===== src/rtl/lcd_pkg.sv =====
// Shared LCD timing defaults, cell codes for the colour mapper, and pipeline flag record.
package lcd_pkg;

    localparam int unsigned DEF_H_ACTIVE = 480;
    localparam int unsigned DEF_H_FP     = 2;
    localparam int unsigned DEF_H_SYNC   = 41;
    localparam int unsigned DEF_H_BP     = 2;
    localparam int unsigned DEF_V_ACTIVE = 272;
    localparam int unsigned DEF_V_FP     = 2;
    localparam int unsigned DEF_V_SYNC   = 10;
    localparam int unsigned DEF_V_BP     = 2;

    localparam logic [2:0] CODE_CELL  = 3'b000;
    localparam logic [2:0] CODE_GRID  = 3'b001;
    localparam logic [2:0] CODE_ANT   = 3'b100;
    localparam logic [2:0] CODE_BLACK = 3'b111;

    typedef struct packed {
        logic active;
        logic grid;
        logic ant;
        logic hsync;
        logic vsync;
        logic frame_start;
    } pix_flags_t;

    // Syncs idle high so the first post-reset edge cannot emit a spurious sync pulse.
    localparam pix_flags_t FLAGS_IDLE = '{active: 1'b0, grid: 1'b0, ant: 1'b0,
                                          hsync: 1'b1, vsync: 1'b1, frame_start: 1'b0};

endpackage


===== src/rtl/lcd_timing.sv =====
// Horizontal/vertical raster counters with combinational sync and active-area decode.
module lcd_timing
    import lcd_pkg::*;
#(
    parameter int unsigned H_ACTIVE = DEF_H_ACTIVE,
    parameter int unsigned H_FP     = DEF_H_FP,
    parameter int unsigned H_SYNC   = DEF_H_SYNC,
    parameter int unsigned H_BP     = DEF_H_BP,
    parameter int unsigned V_ACTIVE = DEF_V_ACTIVE,
    parameter int unsigned V_FP     = DEF_V_FP,
    parameter int unsigned V_SYNC   = DEF_V_SYNC,
    parameter int unsigned V_BP     = DEF_V_BP,
    localparam int unsigned H_TOTAL = H_ACTIVE + H_FP + H_SYNC + H_BP,
    localparam int unsigned V_TOTAL = V_ACTIVE + V_FP + V_SYNC + V_BP,
    localparam int unsigned HW      = $clog2(H_TOTAL),
    localparam int unsigned VW      = $clog2(V_TOTAL)
) (
    input  logic          clk,
    input  logic          rst,
    output logic [HW-1:0] h_cnt,
    output logic [VW-1:0] v_cnt,
    output logic          active,
    output logic          hsync,
    output logic          vsync
);

    localparam logic [HW-1:0] H_LAST     = HW'(H_TOTAL - 1);
    localparam logic [VW-1:0] V_LAST     = VW'(V_TOTAL - 1);
    localparam logic [HW-1:0] H_ACT_END  = HW'(H_ACTIVE);
    localparam logic [VW-1:0] V_ACT_END  = VW'(V_ACTIVE);
    localparam logic [HW-1:0] HS_START   = HW'(H_ACTIVE + H_FP);
    localparam logic [HW-1:0] HS_END     = HW'(H_ACTIVE + H_FP + H_SYNC);
    localparam logic [VW-1:0] VS_START   = VW'(V_ACTIVE + V_FP);
    localparam logic [VW-1:0] VS_END     = VW'(V_ACTIVE + V_FP + V_SYNC);

    always_ff @(posedge clk or posedge rst) begin
        if (rst) begin
            h_cnt <= '0;
            v_cnt <= '0;
        end else if (h_cnt == H_LAST) begin
            h_cnt <= '0;
            v_cnt <= (v_cnt == V_LAST) ? '0 : v_cnt + 1'b1;
        end else begin
            h_cnt <= h_cnt + 1'b1;
        end
    end

    always_comb begin
        active = (h_cnt < H_ACT_END) && (v_cnt < V_ACT_END);
        hsync  = !((h_cnt >= HS_START) && (h_cnt < HS_END));
        vsync  = !((v_cnt >= VS_START) && (v_cnt < VS_END));
    end

endmodule


===== src/rtl/cell_scanner.sv =====
// Raster scan source: reads the cell RAM per pixel and emits a 3-bit cell code
// with LCD syncs, all aligned two clocks after the raster counters.
module cell_scanner
    import lcd_pkg::*;
#(
    parameter int unsigned H_ACTIVE  = DEF_H_ACTIVE,
    parameter int unsigned H_FP      = DEF_H_FP,
    parameter int unsigned H_SYNC    = DEF_H_SYNC,
    parameter int unsigned H_BP      = DEF_H_BP,
    parameter int unsigned V_ACTIVE  = DEF_V_ACTIVE,
    parameter int unsigned V_FP      = DEF_V_FP,
    parameter int unsigned V_SYNC    = DEF_V_SYNC,
    parameter int unsigned V_BP      = DEF_V_BP,
    parameter int unsigned CELL_LOG2 = 3,
    parameter int unsigned GRID_W    = 60,
    parameter int unsigned GRID_H    = 34,
    parameter int unsigned ADDR_W    = 11
) (
    input  logic              clk,
    input  logic              rst,
    input  logic [5:0]        ant_x,
    input  logic [5:0]        ant_y,
    output logic [ADDR_W-1:0] cell_rd_addr,
    input  logic              cell_rd_data,
    output logic              hsync,
    output logic              vsync,
    output logic              enable,
    output logic [2:0]        icolor8,
    output logic              frame_start
);

    localparam int unsigned HW = $clog2(H_ACTIVE + H_FP + H_SYNC + H_BP);
    localparam int unsigned VW = $clog2(V_ACTIVE + V_FP + V_SYNC + V_BP);

    logic [HW-1:0]           h_cnt;
    logic [VW-1:0]           v_cnt;
    logic                    active0;
    logic                    hsync0;
    logic                    vsync0;
    logic [HW-CELL_LOG2-1:0] col;
    logic [VW-CELL_LOG2-1:0] row;
    logic [ADDR_W-1:0]       addr_next;
    logic                    in_grid;
    logic                    ant_latch;
    logic [5:0]              ant_x_q;
    logic [5:0]              ant_y_q;
    pix_flags_t              s0;
    pix_flags_t              s1;
    logic [2:0]              code_next;

    lcd_timing #(
        .H_ACTIVE (H_ACTIVE),
        .H_FP     (H_FP),
        .H_SYNC   (H_SYNC),
        .H_BP     (H_BP),
        .V_ACTIVE (V_ACTIVE),
        .V_FP     (V_FP),
        .V_SYNC   (V_SYNC),
        .V_BP     (V_BP)
    ) u_timing (
        .clk    (clk),
        .rst    (rst),
        .h_cnt  (h_cnt),
        .v_cnt  (v_cnt),
        .active (active0),
        .hsync  (hsync0),
        .vsync  (vsync0)
    );

    assign col       = h_cnt[HW-1:CELL_LOG2];
    assign row       = v_cnt[VW-1:CELL_LOG2];
    assign addr_next = ADDR_W'(32'(row) * GRID_W + 32'(col));
    assign in_grid   = (32'(row) < GRID_H) && (32'(col) < GRID_W);
    assign ant_latch = (h_cnt == '0) && (v_cnt == VW'(V_ACTIVE));

    always_comb begin
        s0             = FLAGS_IDLE;
        s0.active      = active0;
        s0.grid        = (h_cnt[CELL_LOG2-1:0] == '0) || (v_cnt[CELL_LOG2-1:0] == '0);
        s0.ant         = (32'(col) == 32'(ant_x_q)) && (32'(row) == 32'(ant_y_q));
        s0.hsync       = hsync0;
        s0.vsync       = vsync0;
        s0.frame_start = (h_cnt == '0) && (v_cnt == '0);
    end

    // Ant position only moves at the start of vertical blank so a frame never tears.
    always_ff @(posedge clk or posedge rst) begin
        if (rst) begin
            ant_x_q <= '0;
            ant_y_q <= '0;
        end else if (ant_latch) begin
            ant_x_q <= ant_x;
            ant_y_q <= ant_y;
        end
    end

    always_ff @(posedge clk or posedge rst) begin
        if (rst) begin
            s1           <= FLAGS_IDLE;
            cell_rd_addr <= '0;
        end else begin
            s1 <= s0;
            if (active0 && in_grid) begin
                cell_rd_addr <= addr_next;
            end
        end
    end

    always_comb begin
        code_next = CODE_CELL;
        if (!s1.active) begin
            code_next = CODE_BLACK;
        end else if (s1.grid) begin
            code_next = CODE_GRID;
        end else if (s1.ant) begin
            code_next = CODE_ANT;
        end else if (cell_rd_data) begin
            code_next = CODE_BLACK;
        end
    end

    always_ff @(posedge clk or posedge rst) begin
        if (rst) begin
            icolor8     <= CODE_BLACK;
            enable      <= 1'b0;
            hsync       <= 1'b1;
            vsync       <= 1'b1;
            frame_start <= 1'b0;
        end else begin
            icolor8     <= code_next;
            enable      <= s1.active;
            hsync       <= s1.hsync;
            vsync       <= s1.vsync;
            frame_start <= s1.frame_start;
        end
    end

endmodule

===== config.mk =====
export PLATFORM = ihp-sg13g2
export DESIGN_NAME = cell_scanner
export DESIGN_NICKNAME = d
export VERILOG_FILES = /design/src/rtl/lcd_pkg.sv /design/src/rtl/lcd_timing.sv /design/src/rtl/cell_scanner.sv
export SDC_FILE = /design/constraint.sdc
export NUM_CORES = 1
export LEC_CHECK = 0
export BUFFER_PORTS_ARGS = -buffer_cell sg13g2_buf_2
export CAP_MARGIN = 20
export CORE_MARGIN = 25
export CORE_UTILIZATION = 35
export CTS_CLUSTER_DIAMETER = 150
export CTS_CLUSTER_SIZE = 6
export DETAILED_ROUTE_END_ITERATION = 12
export PLACE_DENSITY_LB_ADDON = 0.12
export REMOVE_ABC_BUFFERS = 1
export SYNTH_ARGS = -nofsm -noshare
export SYNTH_HDL_FRONTEND = slang
export SYNTH_SLANG_ARGS = --single-unit

===== constraint.sdc =====
create_clock -name clk -period 2.1 [get_ports clk]
set_input_delay 0.42 -clock clk [delete_from_list [all_inputs] [get_ports clk]]
set_output_delay 0.42 -clock clk [all_outputs]
set_load 0.005 [all_outputs]

==> impl_metrics.json, run 1 <==
{
  "outcome": "completed",
  "drive_above_1_share_pct": 13.1,
  "cts_tree": "done",
  "yosysTopAreaCell": "dfrbpq_1",
  "synth.cell_area_sq_um": 5360,
  "cts_setup_buffers": 0,
  "start_kind": "register",
  "yosysWarnings": 1,
  "hp-start": "s1[2]$_DFF_PP1_",
  "portBuffers": 32,
  "clk_pin_slew_worst_paths_ps": 50,
  "start_util_pct": 36.0,
  "synth.area.top_cells": "dfrbpq_1 50%, xnor2_1 6.8%, mux2_1 4.4%",
  "vias": 2149,
  "finalCritPeriodShare_pct": 81.4,
  "grt_max_degree": 9,
  "dieArea_sq_um": 30200,
  "hold_path_class": "reg -> reg",
  "slew_violations": 0,
  "grt_pass1_wl_microns": 14600,
  "antenna_cells": 0,
  "antenna_left": 0,
  "gp_congestion": 0.458,
  "hpwl_microns": 7220,
  "synthFlopType": "dfrbpq_1",
  "timing.final.hold_violations": 0,
  "timing.setup.tns_ps": 0,
  "placed_cells": 342,
  "grt_overflow": 0,
  "ys_types": 34,
  "ios": 33,
  "drtIter0Drc": 103,
  "setup_viol": 0,
  "vias_per_cell": 6.11,
  "tap_cells": 0,
  "coreArea_sq_um": 14900,
  "drv_fanout": 0,
  "register_area_sq_um": 2690,
  "crit_type": "reg -> reg",
  "clockBufferDepth": 2,
  "finalPower_mw": 1.78,
  "fin_skew_ps": 6.57,
  "multi_input_area_sq_um": 2270,
  "drc": 0,
  "rrSetupSlack_ps": 390,
  "cts-root-buf": "buf_4",
  "gr-usage-all-layers_pct": 4.21,
  "clk_latency_ps": 240,
  "yosysSeqAreaShare_pct": 50.3,
  "nNetsFinal": 368,
  "max-vdd-ir-drop_uv": 4420,
  "tightestPinTransition_ps": 291,
  "worstSetupEndpointType": "register",
  "clock-sinks": 55,
  "wirelength_microns": 9010,
  "maxCapViolCount": 0,
  "cts_hold_buf": 0,
  "die_x_microns": 174,
  "netlist_instances": 299,
  "rr_startpoint": "u_timing.v_cnt[5]$_DFFE_PP0P_",
  "hold_depth": 0,
  "die_y_microns": 174,
  "leakage_nw": 593,
  "grt_pass1_vias": 2343,
  "min_to": "hsync$_DFF_PP1_",
  "fin_crit_ps": 1710,
  "stdcell_count": 352,
  "htreeDepth": 3,
  "critPathArrivalTime_ps": 1830,
  "cp_max_fo": 6,
  "dp_slack_ps": 420,
  "antenna_found_initial": 0,
  "cts_buffers": 9,
  "cts_resized": 0,
  "area_growth_pct": 6.23,
  "detail_route.wl_per_cell_microns": 25.6,
  "num_rows": 32,
  "synth_top_cell_area_share_pct": 50.3,
  "ys_ff_latch": 55,
  "r2r.worst_path.cells": 8,
  "power_density_nw_per_um2": 314,
  "slew_headroom_pct": 88.4,
  "fillerInstances": 951,
  "first_pass_iters": 4,
  "setup_ws_ps": 390,
  "required_ps": 2220,
  "syn_avg_cell_area_sq_um": 17.9,
  "r2r-end": "cell_rd_addr[7]$_DFFE_PP0P_",
  "rsz0062_at_grt": "false",
  "max_freq_ghz": 0.585
}
per-layer routing:
| metal | vias up | GRT usage [%] | routed length, microns |
|---|---|---|---|
| Metal5 | - | 0 | 0 |
| Metal4 | 0 | 0.0727 | 101 |
| Metal3 | 14 | 7.11 | 4300 |
| Metal2 | 966 | 9.94 | 4610 |
| Metal1 | 1169 | - | - |
flip-flops by register name, summed over array words and instances (netlist names), 3 cells and up:
register and count:
icolor8 3, u_timing.h_cnt 10, ant_x_q 6, ant_y_q 6
s1 6, cell_rd_addr 11, u_timing.v_cnt 9
cell usage after synthesis, types with 2 or more instances:
library cell	n
dfrbpq_1	55
nand2_1	25
xnor2_1	25
o21ai_1	18
inv_1	17
nor2_1	17
nor3_1	16
a21oi_1	13
mux2_1	13
xor2_1	11
nand4_1	9
nor4_1	9
nand2b_1	8
nand3_1	8
and2_1	6
buf_8	6
nor2b_1	6
buf_1	5
buf_4	5
or2_1	5
a21o_1	4
and3_1	3
or4_1	3
a221oi_1	2
stage by stage:
step           utilization (%)  instance area (sq um)  hold WS [ps]
5_1_grt                   38.3                   5690           200
3_5_place_dp              37.4                   5550           185
3_3_place_gp              37.4                   5550           185
2_1_floorplan                -                   5060           184
4_1_cts                   38.3                   5690           197
6_report                  38.3                   5690           197
logic make-up after synthesis:
family / after synthesis / share of synthesized area (%)
xor+xnor: 36 / 9.76
flops: 55 / 50.3
compound gates: 38 / 6.94
simple gates: 121 / 20.8
buf+inv: 35 / 7.38
mux: 14 / 4.78
power breakdown:
group | internal, mW | total [mW] | switching, mW
clock | 0.160 | 0.375 | 0.215
combinational | 0.00980 | 0.0263 | 0.0164
sequential | 1.38 | 1.38 | 0
critical path: stages (launching register included):
cell and delay [ps]:
dfrbpq_1 250, buf_1 170, inv_1 140, a221oi_1 230, nor4_1 110, nor4_1 290
nor2_1 150, or4_1 210, nand3_1 40
cell type report:
type,count,share of cell area [%]
multi-input cells,209,39.8
clock inverters,1,0.0957
flip-flops and latches,55,47.4
repair buffers,60,8.67
clock buffers,9,2.30
inverters,18,1.75
worst max-delay path by stage:
stage / from / depth (start not counted) / to
4_1_cts: u_timing.v_cnt[5]$_DFFE_PP0P_ / 8 / cell_rd_addr[7]$_DFFE_PP0P_
3_5_place_dp: u_timing.v_cnt[5]$_DFFE_PP0P_ / 8 / cell_rd_addr[7]$_DFFE_PP0P_
6_report: u_timing.v_cnt[5]$_DFFE_PP0P_ / 8 / cell_rd_addr[7]$_DFFE_PP0P_
2_1_floorplan: rst / 1 / ant_x_q[0]$_DFFE_PP0P_
3_3_place_gp: u_timing.h_cnt[6]$_DFF_PP0_ / 7 / u_timing.v_cnt[7]$_DFFE_PP0P_
5_1_grt: u_timing.v_cnt[5]$_DFFE_PP0P_ / 8 / cell_rd_addr[8]$_DFFE_PP0P_
cell usage in the layout, fill, tap and decap left out:
master / Yosys / layout
a21o_1: 4 / 4
a21oi_1: 13 / 13
a221oi_1: 2 / 2
a22oi_1: 1 / 1
and2_1: 6 / 6
and2_2: 1 / 1
and3_1: 3 / 3
and4_1: 1 / 1
buf_1: 5 / 28
buf_2: 0 / 32
buf_4: 5 / 9
dfrbpq_1: 55 / 55
inv_1: 17 / 18
inv_2: 1 / 1
mux2_1: 13 / 13
mux2_2: 1 / 1
nand2_1: 25 / 25
nand2b_1: 8 / 8
nand3_1: 8 / 8
nand3b_1: 1 / 1
nand4_1: 9 / 9
nor2_1: 17 / 17
nor2b_1: 6 / 6
nor3_1: 16 / 16
nor3_2: 1 / 1
nor4_1: 9 / 9
nor4_2: 1 / 1
o21ai_1: 18 / 18
or2_1: 5 / 5
or3_1: 1 / 1
or4_1: 3 / 3
xnor2_1: 25 / 25
xor2_1: 11 / 11
Note: power is estimated with default switching activity, not from simulation.
==> inputs of run 2 (changes only) <==
==> constraint.sdc (replaced) <==
create_clock -name clk -period 1.65 [get_ports clk]
set_input_delay 0.33 -clock clk [delete_from_list [all_inputs] [get_ports clk]]
set_output_delay 0.33 -clock clk [all_outputs]
set_load 0.005 [all_outputs]
==> impl_metrics.json, run 2 (same netlist as run 1, synthesis figures left out) <==
{
  "outcome": "completed",
  "slew_violations": 0,
  "timing.setup.tns_ps": 0,
  "reg_top3": "cell_rd_addr x11, u_timing.h_cnt x10, u_timing.v_cnt x9",
  "cts_resized": 0,
  "finalCritPeriodShare_pct": 90.0,
  "start_kind": "register",
  "metal2_length_microns": 4570,
  "final_common_cell": "dfrbpq_1",
  "drtIter0Drc": 78,
  "wirelength_microns": 9010,
  "hold_depth": 0,
  "cts_buffers": 9,
  "rsz0062_at_grt": "false",
  "cts_setup_buffers": 0,
  "clockPowerShare_pct": 20.9,
  "leakage_nw": 592,
  "clockBufferDepth": 2,
  "clk_pin_slew_worst_paths_ps": 50,
  "detail_route.wl_per_cell_microns": 25.2,
  "tightestPinTransition_ps": 311,
  "fin_skew_ps": 6.56,
  "antenna_left": 0,
  "p_int_mw": 1.98,
  "crit_type": "reg -> reg",
  "hpwl_microns": 7220,
  "max_freq_ghz": 0.674,
  "cts_tree": "done",
  "grt_pass1_wl_microns": 14800,
  "final_cell_area_sq_um": 5750,
  "clock-sinks": 55,
  "num_rows": 32,
  "grt_overflow": 0,
  "portBuffers": 32,
  "power_density_nw_per_um2": 395,
  "tap_cells": 0,
  "worstSetupEndpointType": "register",
  "hold_path_class": "reg -> reg",
  "max-vdd-ir-drop_uv": 3340,
  "cp_max_fo": 7,
  "switching_share_pct": 12.9,
  "gp_congestion": 0.459,
  "critPathArrivalTime_ps": 1610,
  "die_y_microns": 174,
  "drv_fanout": 0,
  "coreArea_sq_um": 14900,
  "p_sw_mw": 0.293,
  "placed_cells": 347,
  "first_pass_iters": 4,
  "ios": 33,
  "vias": 2163,
  "top_register": "cell_rd_addr",
  "fillerInstances": 947,
  "cts_hold_buf": 0,
  "start_util_pct": 36.0,
  "gr-usage-all-layers_pct": 4.25,
  "vias_per_cell": 6.06,
  "nNetsFinal": 373,
  "dieArea_sq_um": 30200,
  "dr_wl_metal4_microns": 141,
  "register_area_sq_um": 2690,
  "combPwrFrac_pct": 1.5,
  "r2r.worst_path.cells": 8,
  "setup_viol": 0,
  "die_x_microns": 174,
  "antenna_cells": 0,
  "largest_reg_flops": 11,
  "placed_area_sq_um": 5600,
  "rrSetupSlack_ps": 170,
  "grt_max_degree": 9,
  "mostFrequentLayoutCells": "55 x dfrbpq_1, 35 x buf_2, 30 x buf_1, 25 x nand2_1, 25 x xnor2_1",
  "timing.final.hold_violations": 0,
  "wl_metal3_microns": 4300,
  "area_growth_pct": 7.35,
  "clk_latency_ps": 230,
  "multi_input_area_sq_um": 2280,
  "slew_headroom_pct": 87.6,
  "cts-root-buf": "buf_4",
  "grt_pass1_vias": 2339,
  "drive_above_1_share_pct": 14.3,
  "drc": 0,
  "htreeDepth": 3,
  "p_seq_share_pct": 77.6,
  "required_ps": 1770,
  "maxCapViolCount": 0,
  "antenna_found_initial": 0,
  "stdcell_count": 357,
  "fin_crit_ps": 1480,
  "maxUsedRoutingLayer": "Metal4"
}
## run 2: layout make-up
| type | instances | area share (%) |
|---|---|---|
| Sequential cell | 55 | 46.9 |
| Multi-Input combinational cell | 209 | 39.7 |
| Timing Repair Buffer | 65 | 9.31 |
| Clock buffer | 9 | 2.27 |
| Inverter | 18 | 1.74 |
| Clock inverter | 1 | 0.0947 |
## run 2: path summary, 6_finish.rpt
check | from | endpoint
max reg2reg | u_timing.v_cnt[5]$_DFFE_PP0P_ | cell_rd_addr[9]$_DFFE_PP0P_
min in group asynchronous | rst | u_timing.h_cnt[6]$_DFF_PP0_
min reg2reg | s1[1]$_DFF_PP1_ | vsync$_DFF_PP1_
max | u_timing.v_cnt[5]$_DFFE_PP0P_ | cell_rd_addr[9]$_DFFE_PP0P_
max in group asynchronous | rst | cell_rd_addr[0]$_DFFE_PP0P_
min | s1[1]$_DFF_PP1_ | vsync$_DFF_PP1_
## run 2: critical path, cell delays in order, from the launching register on
cell      delay, ps
dfrbpq_1        240
buf_1           150
nand2_1          60
o21ai_1         100
nor4_1          280
nor3_2          130
nor4_1          220
nor3_1           90
a21o_1          120
## run 2: power by group through the flow
stage | logic (mW) | clock network (mW) | registers (mW)
floorplan | 0.0129 | 0 | 1.79
global placement | 0.0342 | 0 | 1.79
detailed placement | 0.0344 | 0 | 1.79
CTS | 0.0346 | 0.498 | 1.76
global route | 0.0382 | 0.549 | 1.76
finish | 0.0334 | 0.475 | 1.76
## run 2: stage by stage
stage	worst slack, ps	util [%]	power (mW)	hold slack (ps)
finish	166	38.7	2.27	200
global route	2.05	38.7	2.34	202
CTS	101	38.6	2.29	201
detailed placement	117	37.6	1.82	187
global placement	168	37.6	1.82	185
floorplan	149	-	1.80	184
## run 2: layer usage
layer / up-vias / GRT usage, %
Metal5: - / 0
Metal2: 966 / 9.89
Metal1: 1179 / -
Metal4: 0 / 0.102
Metal3: 18 / 7.28
==> inputs of run 3 (changes only) <==
--- a/config.mk
+++ b/config.mk
@@ -8,10 +8,11 @@
 export BUFFER_PORTS_ARGS = -buffer_cell sg13g2_buf_2
 export CAP_MARGIN = 20
 export CORE_MARGIN = 25
-export CORE_UTILIZATION = 35
+export CORE_UTILIZATION = 37
 export CTS_CLUSTER_DIAMETER = 150
 export CTS_CLUSTER_SIZE = 6
 export DETAILED_ROUTE_END_ITERATION = 12
+export GPL_TIMING_DRIVEN = 0
 export PLACE_DENSITY_LB_ADDON = 0.12
 export REMOVE_ABC_BUFFERS = 1
 export SYNTH_ARGS = -nofsm -noshare
==> impl_metrics.json, run 3 (same netlist as run 1, synthesis figures left out) <==
{
  "hp-start": "s1[2]$_DFF_PP1_",
  "required_ps": 1780,
  "critical_path.most_common_cell": "buf_2",
  "power_density_nw_per_um2": 388,
  "finalCritPeriodShare_pct": 95.2,
  "antenna_cells": 0,
  "rr_startpoint": "u_timing.v_cnt[4]$_DFFE_PP0P_",
  "clk_pin_slew_worst_paths_ps": 50,
  "rsz0062_at_grt": "true",
  "largest_reg_flops": 11,
  "nNetsFinal": 379,
  "crit_type": "reg -> reg",
  "grt_overflow": 0,
  "grt_pass1_vias": 2423,
  "top_register": "cell_rd_addr",
  "crit_start": "u_timing.v_cnt[4]$_DFFE_PP0P_",
  "drtIter0Drc": 179,
  "antenna_left": 0,
  "slew_headroom_pct": 86.9,
  "max-vdd-ir-drop_uv": 6460,
  "leakage_nw": 531,
  "grtUsagemetal2_pct": 12.1,
  "critPathSlowestCell": "dfrbpq_2",
  "start_util_pct": 38.2,
  "maxCapViolCount": 0,
  "cts-root-buf": "buf_4",
  "die_x_microns": 170,
  "dieArea_sq_um": 29000,
  "vias_per_cell": 6.32,
  "gp_congestion": 0.492,
  "critPathArrivalTime_ps": 1700,
  "fin_skew_ps": 6.82,
  "metal3_usage_pct": 7.90,
  "timing.final.hold_violations": 0,
  "gr-usage-all-layers_pct": 4.92,
  "fin_crit_ps": 1570,
  "grt_max_degree": 9,
  "slew_violations": 0,
  "cts_tree": "done",
  "vias": 2293,
  "cts_buffers": 9,
  "cp_max_fo": 8,
  "tap_cells": 0,
  "clock-sinks": 55,
  "setup_viol": 0,
  "grt_pass1_wl_microns": 16000,
  "cts_hold_buf": 0,
  "grtUsagemetal4_pct": 0.109,
  "outcome": "completed",
  "detail_route.wl_per_cell_microns": 27.8,
  "hold_path_class": "reg -> reg",
  "clockBufferDepth": 2,
  "mostFrequentLayoutCells": "54 x dfrbpq_1, 42 x buf_2, 27 x buf_1, 25 x xnor2_1, 24 x nand2_1",
  "ios": 33,
  "crit_family": "buffers and inverters",
  "timing.setup.tns_ps": 0,
  "portBuffers": 32,
  "start_kind": "register",
  "num_rows": 31,
  "drv_fanout": 0,
  "clk_latency_ps": 240,
  "reg_top3": "cell_rd_addr x11, u_timing.h_cnt x10, u_timing.v_cnt x9",
  "critPathBufInv": 5,
  "htreeDepth": 3,
  "max_freq_ghz": 0.636,
  "drc": 0,
  "area_growth_pct": 9.89,
  "worstSetupEndpointType": "register",
  "path_cells": "buf_1 > buf_2 > inv_2 > a221oi_1 > buf_2 > nor4_2 > nor3_2 > buf_2 > nor4_2 > nor3_1 > a21o_1",
  "die_y_microns": 170,
  "max_stage_delay_ps": 240,
  "drive_above_1_share_pct": 19.6,
  "busiest_layer": "Metal2",
  "hpwl_microns": 7700,
  "first_pass_iters": 4,
  "wirelength_microns": 10100,
  "final_common_cell": "dfrbpq_1",
  "tightestPinTransition_ps": 329,
  "antenna_found_initial": 0,
  "finalPower_mw": 2.29,
  "coreArea_sq_um": 14000
}
==> run 3: cell types whose count changed in the layout (fill, tap and decap cells not counted), moves of 2 or more <==
cell	before	now
inv_1	18	16
inv_2	1	3
buf_4	9	11
buf_2	35	42
nor4_2	2	6
nor4_1	8	4
buf_1	30	27
==> run 3: cell type report <==
type	instances	area (sq um)
clock buffer	9	131
inverter	18	103
sequential	55	2700
timing repair buffer	71	606
clock inverter	1	5.44
fill	876	8120
multi-input combinational	209	2340
==> run 3: worst paths after layout <==
path / to / slack, ps / depth (start not counted)
worst max-delay path: cell_rd_addr[9]$_DFFE_PP0P_ / 80 / 11
worst min-delay path: hsync$_DFF_PP1_ / 200 / 0
worst max register to register: cell_rd_addr[9]$_DFFE_PP0P_ / 80 / 11
worst min register to register: hsync$_DFF_PP1_ / 200 / 0
max in group asynchronous: vsync$_DFF_PP1_ / 590 / 5
min in group asynchronous: u_timing.v_cnt[8]$_DFFE_PP0P_ / 470 / 3
==> run 3: per-stage QoR <==
step,instance area [sq um],setup slack (ps),cells,hold slack [ps],util (%)
floorplan,5060,149,282,184,-
global placement,5350,-341,314,185,38.2
detailed placement,5570,-360,344,184,39.8
CTS,5800,3.76,357,199,41.4
global route,5890,-41.4,363,202,42.0
finish,5890,78.4,363,200,42.0
==> run 3: per-layer routing <==
layer	part of all wire [%]	wire (microns)	vias up
Metal5	0	0	-
Metal4	2.1	209	0
Metal2	54	5460	1073
Metal3	44	4440	31
Metal1	-	-	1189
==> run 3: repair_timing <==
action	4_1_cts	5_1_grt
resized for setup	13	10
setup buffers	4	6
pin swaps	3	5
setup endpoints to repair	16	15
==> run 3: power by group <==
group          switching, mW  total (mW)  internal (mW)
logic                 0.0230      0.0352         0.0122
clock network          0.288       0.492          0.203
registers                  0        1.76           1.76
